**config.mk**
```make
export PLATFORM = asap7
export DESIGN_NAME = universal_shift_engine
export DESIGN_NICKNAME = d
export VERILOG_FILES = /design/src/rtl/universal_shift_engine_pkg.sv /design/src/rtl/shift_beat_counter.sv /design/src/rtl/universal_shift_engine.sv
export SDC_FILE = /design/constraint.sdc
export NUM_CORES = 1
export LEC_CHECK = 0
export BUFFER_PORTS_ARGS = -buffer_cell BUFx2_ASAP7_75t_R
export CAP_MARGIN = 5
export CORE_UTILIZATION = 40
export CORNER = BC
export DETAILED_ROUTE_END_ITERATION = 8
export GPL_TIMING_DRIVEN = 1
export SYNTH_ARGS = -nofsm -noshare
export SYNTH_HDL_FRONTEND = slang
export SYNTH_SLANG_ARGS = --single-unit
```
**constraint.sdc**
```tcl
# times in ps, capacitances in fF
create_clock -name clk -period 240 [get_ports clk]
set_input_delay 48 -clock clk [delete_from_list [all_inputs] [get_ports clk]]
set_output_delay 48 -clock clk [all_outputs]
set_load 2 [all_outputs]
```
**src/rtl/universal_shift_engine_pkg.sv**
```systemverilog
// Shared definitions for the universal shift engine.
//   mode_e  : IDLE-state operation codes (HOLD..FRAME)
//   state_e : two-state control FSM encoding
//   beats_f : number of serial beats needed to move WIDTH bits over LANES
package universal_shift_engine_pkg;

  typedef enum logic [2:0] {
    MODE_HOLD  = 3'b000,
    MODE_SHR   = 3'b001,
    MODE_SHL   = 3'b010,
    MODE_LOAD  = 3'b011,
    MODE_ROR   = 3'b100,
    MODE_ROL   = 3'b101,
    MODE_ASR   = 3'b110,
    MODE_FRAME = 3'b111
  } mode_e;

  typedef enum logic {
    ST_IDLE = 1'b0,
    ST_TX   = 1'b1
  } state_e;

  function automatic int beats_f(input int width, input int lanes);
    return width / lanes;
  endfunction

endpackage

```
**src/rtl/shift_beat_counter.sv**
```systemverilog
// Frame beat counter.
//   clk, rst  : clock, synchronous active-high reset
//   load      : load load_val (start of a frame)
//   load_val  : beats in the frame
//   accept    : a beat was accepted this cycle, decrement
//   last      : the beat currently presented is the final one
module shift_beat_counter #(
  parameter int CNT_W = 4
) (
  input  logic             clk,
  input  logic             rst,
  input  logic             load,
  input  logic [CNT_W-1:0] load_val,
  input  logic             accept,
  output logic             last
);

  logic [CNT_W-1:0] count;

  always_ff @(posedge clk) begin
    if (rst) begin
      count <= '0;
    end else if (load) begin
      count <= load_val;
    end else if (accept && (count != '0)) begin
      count <= count - 1'b1;
    end
  end

  assign last = (count == CNT_W'(1));

endmodule

```
**src/rtl/universal_shift_engine.sv**
```systemverilog
// Universal shift register with an IDLE command set (hold, shifts, rotates,
// load) and a FRAME command that serialises the register LANES bits per beat
// over a valid/ready output.
//   clk, rst     : clock, synchronous active-high reset
//   mode         : operation code (mode_e), sampled in IDLE only
//   msb_first    : frame bit order, captured with FRAME
//   s_in         : serial input lane
//   p_in         : parallel load data
//   s_out_ready  : downstream accepts the presented beat
//   p_out        : register contents
//   s_out        : serial output lane (last shifted-out lanes in IDLE)
//   s_out_valid  : frame beat valid
//   busy         : frame in progress
//   done         : one-cycle pulse after the final frame beat
//   parity       : XOR of p_out (only with SHIFT_ENGINE_PARITY_EN)
// Build option: SHIFT_ENGINE_PARITY_EN adds the parity port and appends an
// even-parity beat to every frame.
module universal_shift_engine
  import universal_shift_engine_pkg::*;
#(
  parameter int WIDTH = 8,
  parameter int LANES = 1
) (
  input  logic             clk,
  input  logic             rst,
  input  logic [2:0]       mode,
  input  logic             msb_first,
  input  logic [LANES-1:0] s_in,
  input  logic [WIDTH-1:0] p_in,
  input  logic             s_out_ready,
  output logic [WIDTH-1:0] p_out,
  output logic [LANES-1:0] s_out,
  output logic             s_out_valid,
  output logic             busy,
  output logic             done
`ifdef SHIFT_ENGINE_PARITY_EN
  ,
  output logic             parity
`endif
);

  localparam int BEATS = beats_f(WIDTH, LANES);
`ifdef SHIFT_ENGINE_PARITY_EN
  localparam int FRAME_BEATS = BEATS + 1;
`else
  localparam int FRAME_BEATS = BEATS;
`endif
  localparam int CNT_W = $clog2(BEATS + 2);

  if (WIDTH < 2 || LANES < 1 || (WIDTH % LANES) != 0) begin : g_bad_cfg
    $error("universal_shift_engine: WIDTH must be >= 2 and a multiple of LANES");
  end

  state_e                  state_q, state_d;
  logic [WIDTH-1:0]        p_q, p_d;
  logic signed [WIDTH-1:0] p_sgn;
  logic [LANES-1:0]        s_last_q, s_last_d;
  logic [LANES-1:0]        tx_beat;
  logic                    msb_q, msb_d;
  logic                    done_d;
  logic                    accept;
  logic                    cnt_load;
  logic                    cnt_last;
  mode_e                   mode_cmd;
`ifdef SHIFT_ENGINE_PARITY_EN
  logic                    frame_par_q, frame_par_d;
`endif

  assign mode_cmd = mode_e'(mode);
  assign p_sgn    = p_q;
  assign accept   = (state_q == ST_TX) && s_out_ready;
  assign cnt_load = (state_q == ST_IDLE) && (mode_cmd == MODE_FRAME);

  shift_beat_counter #(
    .CNT_W(CNT_W)
  ) u_cnt (
    .clk      (clk),
    .rst      (rst),
    .load     (cnt_load),
    .load_val (CNT_W'(FRAME_BEATS)),
    .accept   (accept),
    .last     (cnt_last)
  );

  // Beat presented during TX, taken straight from the register end.
  always_comb begin
    tx_beat = msb_q ? p_q[WIDTH-1:WIDTH-LANES] : p_q[LANES-1:0];
`ifdef SHIFT_ENGINE_PARITY_EN
    // The extra final beat carries the frame parity on lane 0.
    if (cnt_last) tx_beat = LANES'(frame_par_q);
`endif
  end

  always_comb begin
    state_d     = state_q;
    p_d         = p_q;
    s_last_d    = s_last_q;
    msb_d       = msb_q;
    done_d      = 1'b0;
    busy        = 1'b0;
    s_out_valid = 1'b0;
    s_out       = s_last_q;
`ifdef SHIFT_ENGINE_PARITY_EN
    frame_par_d = frame_par_q;
`endif
    case (state_q)
      ST_IDLE: begin
        case (mode_cmd)
          MODE_HOLD: ;
          MODE_SHR: begin
            p_d      = WIDTH'({s_in, p_q} >> LANES);
            s_last_d = p_q[LANES-1:0];
          end
          MODE_SHL: begin
            p_d      = WIDTH'({p_q, s_in});
            s_last_d = p_q[WIDTH-1:WIDTH-LANES];
          end
          MODE_LOAD: p_d = p_in;
          MODE_ROR: begin
            p_d      = WIDTH'({p_q, p_q} >> LANES);
            s_last_d = p_q[LANES-1:0];
          end
          MODE_ROL: begin
            p_d      = WIDTH'({p_q, p_q} >> (WIDTH - LANES));
            s_last_d = p_q[WIDTH-1:WIDTH-LANES];
          end
          MODE_ASR: begin
            p_d      = p_sgn >>> LANES;
            s_last_d = p_q[LANES-1:0];
          end
          MODE_FRAME: begin
            p_d     = p_in;
            msb_d   = msb_first;
            state_d = ST_TX;
`ifdef SHIFT_ENGINE_PARITY_EN
            frame_par_d = ^p_in;
`endif
          end
          default: ;
        endcase
      end
      ST_TX: begin
        busy        = 1'b1;
        s_out_valid = 1'b1;
        s_out       = tx_beat;
        if (s_out_ready) begin
          p_d = msb_q ? (p_q << LANES) : (p_q >> LANES);
          if (cnt_last) begin
            state_d  = ST_IDLE;
            done_d   = 1'b1;
            s_last_d = tx_beat;
          end
        end
      end
      default: state_d = ST_IDLE;
    endcase
  end

  always_ff @(posedge clk) begin
    if (rst) begin
      state_q  <= ST_IDLE;
      p_q      <= '0;
      s_last_q <= '0;
      msb_q    <= 1'b0;
      done     <= 1'b0;
`ifdef SHIFT_ENGINE_PARITY_EN
      frame_par_q <= 1'b0;
      parity      <= 1'b0;
`endif
    end else begin
      state_q  <= state_d;
      p_q      <= p_d;
      s_last_q <= s_last_d;
      msb_q    <= msb_d;
      done     <= done_d;
`ifdef SHIFT_ENGINE_PARITY_EN
      frame_par_q <= frame_par_d;
      parity      <= ^p_d;
`endif
    end
  end

  assign p_out = p_q;

endmodule

```
Word-level counts from Yosys, hierarchy flattened
Index checks and enable logic that the tools add are counted.
Widths: inputs -> output; s select.

word-level totals
  flip-flop bits (word level) = 16
  input port bits = 16
  output and inout bits = 12
  logic and storage cells = 57

cells by class
  $add $sub $neg = 1
  equal/unequal tests = 14
  multiplexer cells = 18
  bitwise logic cells = 2
  reductions and logical operators = 14

operators with widths
  kind                 count
  $pmux 8 s6           1
  $mux 8               2
  $pmux 8 s2           1
  $eq 3x3->1 const B   4
  $mux 1               9
  $mux 4               2
  $ne 7x2->1 const B   1
  $eq 3x2->1 const B   2
  $ne 6x2->1 const B   1
  $pmux 1 s2           3
  $reduce_and 3->1     2
  $reduce_or 2->1      3
  $reduce_or 3->1      2
  $eq 4x1->1 const B   1
  $ne 2x2->1 const B   2
  $reduce_and 2->1     2
  $reduce_bool 4->1    1
  $sub 4x1->4 const B  1
  $eq 3x1->1 const B   1
  $logic_and 1x1->1    3
  $ne 3x3->1 const B   1
  $ne 2x1->1 const B   1
  $not 1->1            2
  $reduce_bool 2->1    1

Logic depth before layout (Yosys ltp)
Gate-level depths: netlist of the first run.

  depth after elaboration = 4
  mapped depth = 6
  depth with buffers taken out = 4

Modules after synthesis
A second synthesis of the first run with hierarchy kept.

second synthesis, totals
  cell total of the unflattened synthesis = 185
  area, all modules = 19.887 µm²

by module, submodules not included
  module                  times used  cells each  area each (µm²)  sequential area each (µm²)
  universal_shift_engine  1           156         16.432           3.499
  shift_beat_counter      1           29          3.455            1.166

Worst setup path after synthesis of the first run
OpenSTA, ideal clock, no wires.

  path type = reg2out
  start = register msb_q
  end = output port s_out
  arrival time = 117.2 ps
  required time = 192.0 ps
  path slack = 74.8 ps
  stages on the path, launching flop included = 5
  buffers on the path = 2
  path through = DFFHQNx1 -> BUFx3 -> BUFx3 -> OA211x2 -> AO21x1

between the ends
  cells in the longest elaborated chain, start to end = 2

RTL lines
  item                    line                           text
  from (decl)             universal_shift_engine.sv:59   logic msb_q, msb_d;
  from (signal assigned)  universal_shift_engine.sv:174  msb_q <= msb_d;
  $mux 1                  universal_shift_engine.sv:87   tx_beat = msb_q ? p_q[WIDTH-1:WIDTH-LANES] : p_q[LANES-1:0];
  $mux 1                  universal_shift_engine.sv:106  case (state_q)
  to (decl)               universal_shift_engine.sv:32   output logic [LANES-1:0] s_out,

No other way between the ends.

Final worst setup path of the first run
  start = register state_q
  end = output port s_out

between the ends
  cells in the longest elaborated chain, start to end = 1

RTL lines
  item                    line                           text
  from (decl)             universal_shift_engine.sv:54   state_e state_q, state_d;
  from (signal assigned)  universal_shift_engine.sv:171  state_q <= state_d;
  $mux 1                  universal_shift_engine.sv:106

No other way between the ends.

==> metrics.md, run 1 <==
| Metric | Value |
|---|---|
| Status | `complete, no violations` |
| Initial drt markers | `22` |
| M4 Wirelength | `35 um` |
| Post-Syn Instances | `158` |
| Seq/Total Area, Yosys | `22.9%` |
| All-Layer GR Usage | `6.05%` |
| Actual slew at the worst max-slew pin | `56.8 ps` |
| Clock insertion delay at the later pin of the skew report | `33 ps` |
| Commonest non-fill, non-tap cell in the layout | `BUFx2` |
| Area growth syn-to-layout | `13.2%` |
| Final min period | `211 ps` |
| Die Span X | `9.13 um` |
| Total CTS buffers | `3` |
| Sink Count | `16` |
| CTS tree | `built` |
| Placer Congestion | `0.517` |
| GRT Residual Overflow | `0` |
| DR pass1 iterations | `4` |
| Internal power | `0.183 mW` |
| Clock slew at reported path FFs | `22 ps` |
| Netlist cell types | `29` |
| CP Launch Type | `flip-flop` |
| Worst path max stage delay | `61 ps` |
| Pins Over Slew Limit | `0` |
| Core Area | `49.7 um^2` |
| CP cell instances | `INVx3 -> OA211x2 -> AO21x1 -> BUFx2` |
| Yosys top cell by area | `DFFHQNx1` |
| Top-area cell type share of the netlist area | `22.9%` |
| Buf/Inv on CP | `2` |
| Largest net degree at the start of global routing | `23` |
| Hold_ws | `34.0 ps` |
| Setup TNS | `0 ps` |
| # DRC | `0` |
| Mapped Area | `20.4 um^2` |
| Clock share of power | `22.3%` |
| Pleak | `13.2 nW` |
| Total number of vias | `1565` |
| Filler cells | `271` |
| CP max stage cell | `DFFHQNx1` |
| First-pass GRT wire length | `668 um` |
| Hold Path Class | `in -> reg` |
| Drt wl/cell | `1.75 um` |
| Maximum vdd drop | `1.88 mV` |
| Starting density of the core | `41.0%` |
| Share of post-route cells with drive strength above 1 | `49.2%` |
| Top Family by Delay on Critical Path | `flip-flops` |
| IO Port Bufs | `27` |
| Design Power | `0.276 mW` |
| M3 WL post-DR | `191 um` |
| Mapped Nets | `174` |
| Antenna viol nets, final | `0` |
| Worst Path Required | `192 ps` |
| YS warnings | `1` |
| Final period util | `87.7%` |
| Seq pwr share | `43.3%` |
| Detail Placement HPWL | `308 um` |
| Final setup violation count | `0` |
| Die area | `83.4 um^2` |
| Row cnt | `26` |
| Reg area | `4.67 um^2` |
| Normalized max-slew margin | `82.3%` |
| Ant. Diodes | `0` |
| Ports | `28` |
| Root Buffer | `BUFx2` |
| Most frequent cells in the layout | `BUFx2, OA211x2, INVx1` |
| Post-CTS sizing | `0` |
| Power Dens Cells | `12000 nW/um^2` |
| RSZ-0062 raised after global routing | `no` |
| WL M2 | `157 um` |
| H-Tree Depth | `1` |
| Synth Register Bits | `16` |
| Die Ht | `9.13 um` |
| Post-detailed-route via-to-cell ratio | `6.77` |
| F_max | `4750 MHz` |
| MaxCap Viol Count | `0` |
| Clock Skew | `2.26 ps` |
| CP max FO | `7` |
| Switch Pwr | `0.0925 mW` |
| Nets | `196` |
| CTS Buffer Depth | `2` |
| Top cells by area, synth | `DFFHQNx1, OA31x2, OA211x2` |
| Critical path type | `reg -> out` |
| CP arrival | `163 ps` |
| WL final | `405 um` |
| Final hold vios | `0` |
| Vias in the first global route | `1441` |
| Post-CTS Setup Bufs | `0` |
| Combinational power share | `34.5%` |
| CP Capture Type | `primary output` |
| Sw frac | `33.5%` |
| Mean Syn Cell Area | `0.129 um^2` |
| Count of hold-fix buffers inserted at cts | `0` |
| Multi-input gate area | `13.4 um^2` |
-- through the flow --
| stage | instances | cell area (um^2) | setup WS [ps] | utilization [%] |
|---|---|---|---|---|
| 6_report | 231 | 23.0 | 29.5 | 46.4 |
| 3_3_place_gp | 227 | 22.7 | 53.6 | 45.7 |
| 2_1_floorplan | 158 | 20.4 | 74.8 | - |
| 3_5_place_dp | 227 | 22.7 | 50.7 | 45.7 |
| 5_1_grt | 231 | 23.0 | 23.3 | 46.4 |
| 4_1_cts | 231 | 23.0 | 28.4 | 46.4 |
-- kinds of logic (layout without fill, tap and decap cells) --
group	Yosys count	after routing	share of synthesized area [%]
AO/OA/AOI/OAI	66	66	44.2
XOR/XNOR	1	1	0.788
buffers and inverters	33	54	11.5
flip-flops	16	16	22.9
AND/OR/NAND/NOR	42	42	20.6
-- layer usage --
| layer | vias up | part of all wire, % | global-route usage [%] |
|---|---|---|---|
| M4 | 23 | 8.6 | 1.44 |
| M7 | - | 0 | 0 |
| M2 | 833 | 39 | 13.8 |
| M6 | 0 | 0 | 0 |
| M5 | 0 | 4.9 | 2.90 |
| M1 | 619 | - | - |
| M3 | 90 | 47 | 11.3 |
-- cells in the mapped netlist --
master / instances
AND2x2: 8
NOR2x2: 2
AO31x2: 3
NAND3x1: 1
NOR2x1: 10
AO211x2: 1
OR4x1: 1
BUFx3: 3
NAND2x1: 4
INVx3: 1
XNOR2x2: 1
AND5x1: 1
BUFx6f: 5
OA31x2: 10
AO21x1: 10
BUFx2: 4
BUFx4f: 1
AO221x1: 7
AND3x1: 6
NOR3x1: 3
AND3x2: 1
INVx2: 2
OA211x2: 18
OA21x2: 7
OR3x1: 1
AND4x1: 4
INVx1: 17
DFFHQNx1: 16
AOI21x1: 10
-- final timing paths --
check | start | to | slack, ps | depth (start not counted)
min reg2reg | p_out[7] | p_out[7] | 53 | 2
min | msb_first | msb_q | 34 | 2
max reg2reg | state_q | p_out[5] | 51 | 4
max | state_q | s_out | 29 | 4
-- final cells by class --
type,instances,share of cell area (%)
clock buffer,4,1.46
sequential,16,20.3
multi-input combinational,109,58.0
tap,52,6.58
timing repair buffer,30,9.68
inverter,20,4.05
-- sequential cells by signal (all words and copies together), names as in the netlist --
name,cells
done,1
p_out,8
u_cnt.count,4
msb_q,1
state_q,1
s_last_q,1
-- power by group through the flow --
| stage | Sequential, mW | Clock (mW) | Combinational, mW |
|---|---|---|---|
| 2_1_floorplan | 0.121 | 0 | 0.0821 |
| 3_5_place_dp | 0.123 | 0 | 0.0955 |
| 4_1_cts | 0.119 | 0.0629 | 0.0956 |
| 5_1_grt | 0.120 | 0.0661 | 0.0992 |
| 3_3_place_gp | 0.123 | 0 | 0.0946 |
| 6_report | 0.119 | 0.0615 | 0.0951 |
Power figures use the tool's default switching activity.
==> run 2: changes to the inputs <==
--- a/config.mk
+++ b/config.mk
@@ -9,6 +9,7 @@
 export CAP_MARGIN = 5
 export CORE_UTILIZATION = 40
 export CORNER = BC
+export CTS_BUF_LIST = BUFx16f_ASAP7_75t_R
 export DETAILED_ROUTE_END_ITERATION = 8
 export GPL_TIMING_DRIVEN = 1
 export SYNTH_ARGS = -nofsm -noshare
==> metrics.md, run 2 (synthesis results as in run 1) <==
| Metric | Value |
|---|---|
| Status | `complete, no violations` |
| Nets | `196` |
| Final setup violation count | `0` |
| DP Worst Slack | `50.7 ps` |
| Clock Skew | `1.75 ps` |
| # DRC | `0` |
| Ant. Diodes | `0` |
| Most frequent cells in the layout | `BUFx2, OA211x2, INVx1` |
| Post-detailed-route via-to-cell ratio | `6.74` |
| Clock insertion delay at the later pin of the skew report | `29 ps` |
| CP Launch Type | `flip-flop` |
| Normalized max-slew margin | `82.2%` |
| H-Tree Depth | `1` |
| First-pass GRT wire length | `673 um` |
| Worst Path Required | `192 ps` |
| Die Span X | `9.13 um` |
| Fin cells | `231` |
| MaxCap Viol Count | `0` |
| Actual slew at the worst max-slew pin | `57.0 ps` |
| M4 Wirelength | `34 um` |
| Antenna viol nets, final | `0` |
| Total number of vias | `1558` |
| Utilization after layout | `47.8%` |
| RSZ-0062 raised after global routing | `no` |
| Count of hold-fix buffers inserted at cts | `0` |
| WL M2 | `161 um` |
| Post-CTS sizing | `0` |
| CP arrival | `154 ps` |
| Die Ht | `9.13 um` |
| Hold Path Class | `in -> reg` |
| Detail Placement HPWL | `308 um` |
| CTS tree | `built` |
| Final min period | `202 ps` |
| Die area | `83.4 um^2` |
| Filler cells | `270` |
| Core Area | `49.7 um^2` |
| CP Capture Type | `primary output` |
| Final hold vios | `0` |
| Setup TNS | `0 ps` |
| Largest net degree at the start of global routing | `23` |
| Placed insts | `227` |
| All-Layer GR Usage | `6.08%` |
| DR pass1 iterations | `3` |
| Initial drt markers | `17` |
| Hold depth | `2` |
| Vias in the first global route | `1443` |
| Pleak | `14.0 nW` |
| Ports | `28` |
| Starting density of the core | `41.0%` |
| Critical path type | `reg -> out` |
| Share of post-route cells with drive strength above 1 | `49.2%` |
| Pins Over Slew Limit | `0` |
| Total CTS buffers | `3` |
| Final period util | `84.1%` |
| CP max FO | `7` |
| WL final | `408 um` |
| GRT Residual Overflow | `0` |
| M3 WL post-DR | `193 um` |
| Row cnt | `26` |
| Setup WS post-layout | `38.1 ps` |
| Commonest non-fill, non-tap cell in the layout | `BUFx2` |
| CTS Buffer Depth | `2` |
| Drt wl/cell | `1.77 um` |
| Placer Congestion | `0.517` |
| Power Dens Cells | `15900 nW/um^2` |
| Reg area | `4.67 um^2` |
| Multi-input gate area | `13.4 um^2` |
| Clock slew at reported path FFs | `7 ps` |
| Area growth syn-to-layout | `16.5%` |
| Sink Count | `16` |
| R2R depth | `4` |
| Max Used Layer | `M5` |
| IO Port Bufs | `27` |
| Maximum vdd drop | `3.47 mV` |
| Post-CTS Setup Bufs | `0` |
| F_max | `4950 MHz` |
| Max FFs per register | `8` |
| Root Buffer | `BUFx16f` |
run 2: worst max-delay path: stages (launching register included):
cell	delay, ps
DFFHQNx1	57
INVx3	8
OA211x2	27
AO21x1	16
BUFx2	16
run 2: worst paths after layout:
check             startpoint        to  slack (ps)
hold reg to reg     p_out[7]  p_out[7]          53
hold / removal     msb_first     msb_q          42
setup / recovery     state_q     s_out          38
setup reg to reg     state_q  p_out[5]          50
run 2: layout make-up:
cell class / instances / share of cell area [%]
well taps: 52 / 6.39
clock inverters: 1 / 0.246
repair buffers: 30 / 9.40
clock buffers: 3 / 4.06
flip-flops and latches: 16 / 19.7
inverters: 20 / 3.93
multi-input cells: 109 / 56.3
run 2: where the power goes:
part | internal [mW] | switching [mW] | total (mW)
registers | 0.112 | 0.00902 | 0.121
logic | 0.0460 | 0.0492 | 0.0953
clock network | 0.115 | 0.0457 | 0.161
total | 0.274 | 0.104 | 0.378
run 2: stage by stage:
| stage | hold slack (ps) | area, um^2 | total power, mW |
|---|---|---|---|
| 2_1_floorplan | 51.1 | 20.4 | 0.203 |
| 3_3_place_gp | 52.8 | 22.7 | 0.218 |
| 3_5_place_dp | 52.7 | 22.7 | 0.219 |
| 4_1_cts | 41.6 | 23.7 | 0.379 |
| 5_1_grt | 42.1 | 23.7 | 0.386 |
| 6_report | 42.2 | 23.7 | 0.378 |
run 2: metal layers:
metal	GRT usage (%)	vias up
M1	-	619
M2	14.0	839
M3	11.4	81
M4	1.44	19
M5	2.75	0
M6	0	0
M7	0	-
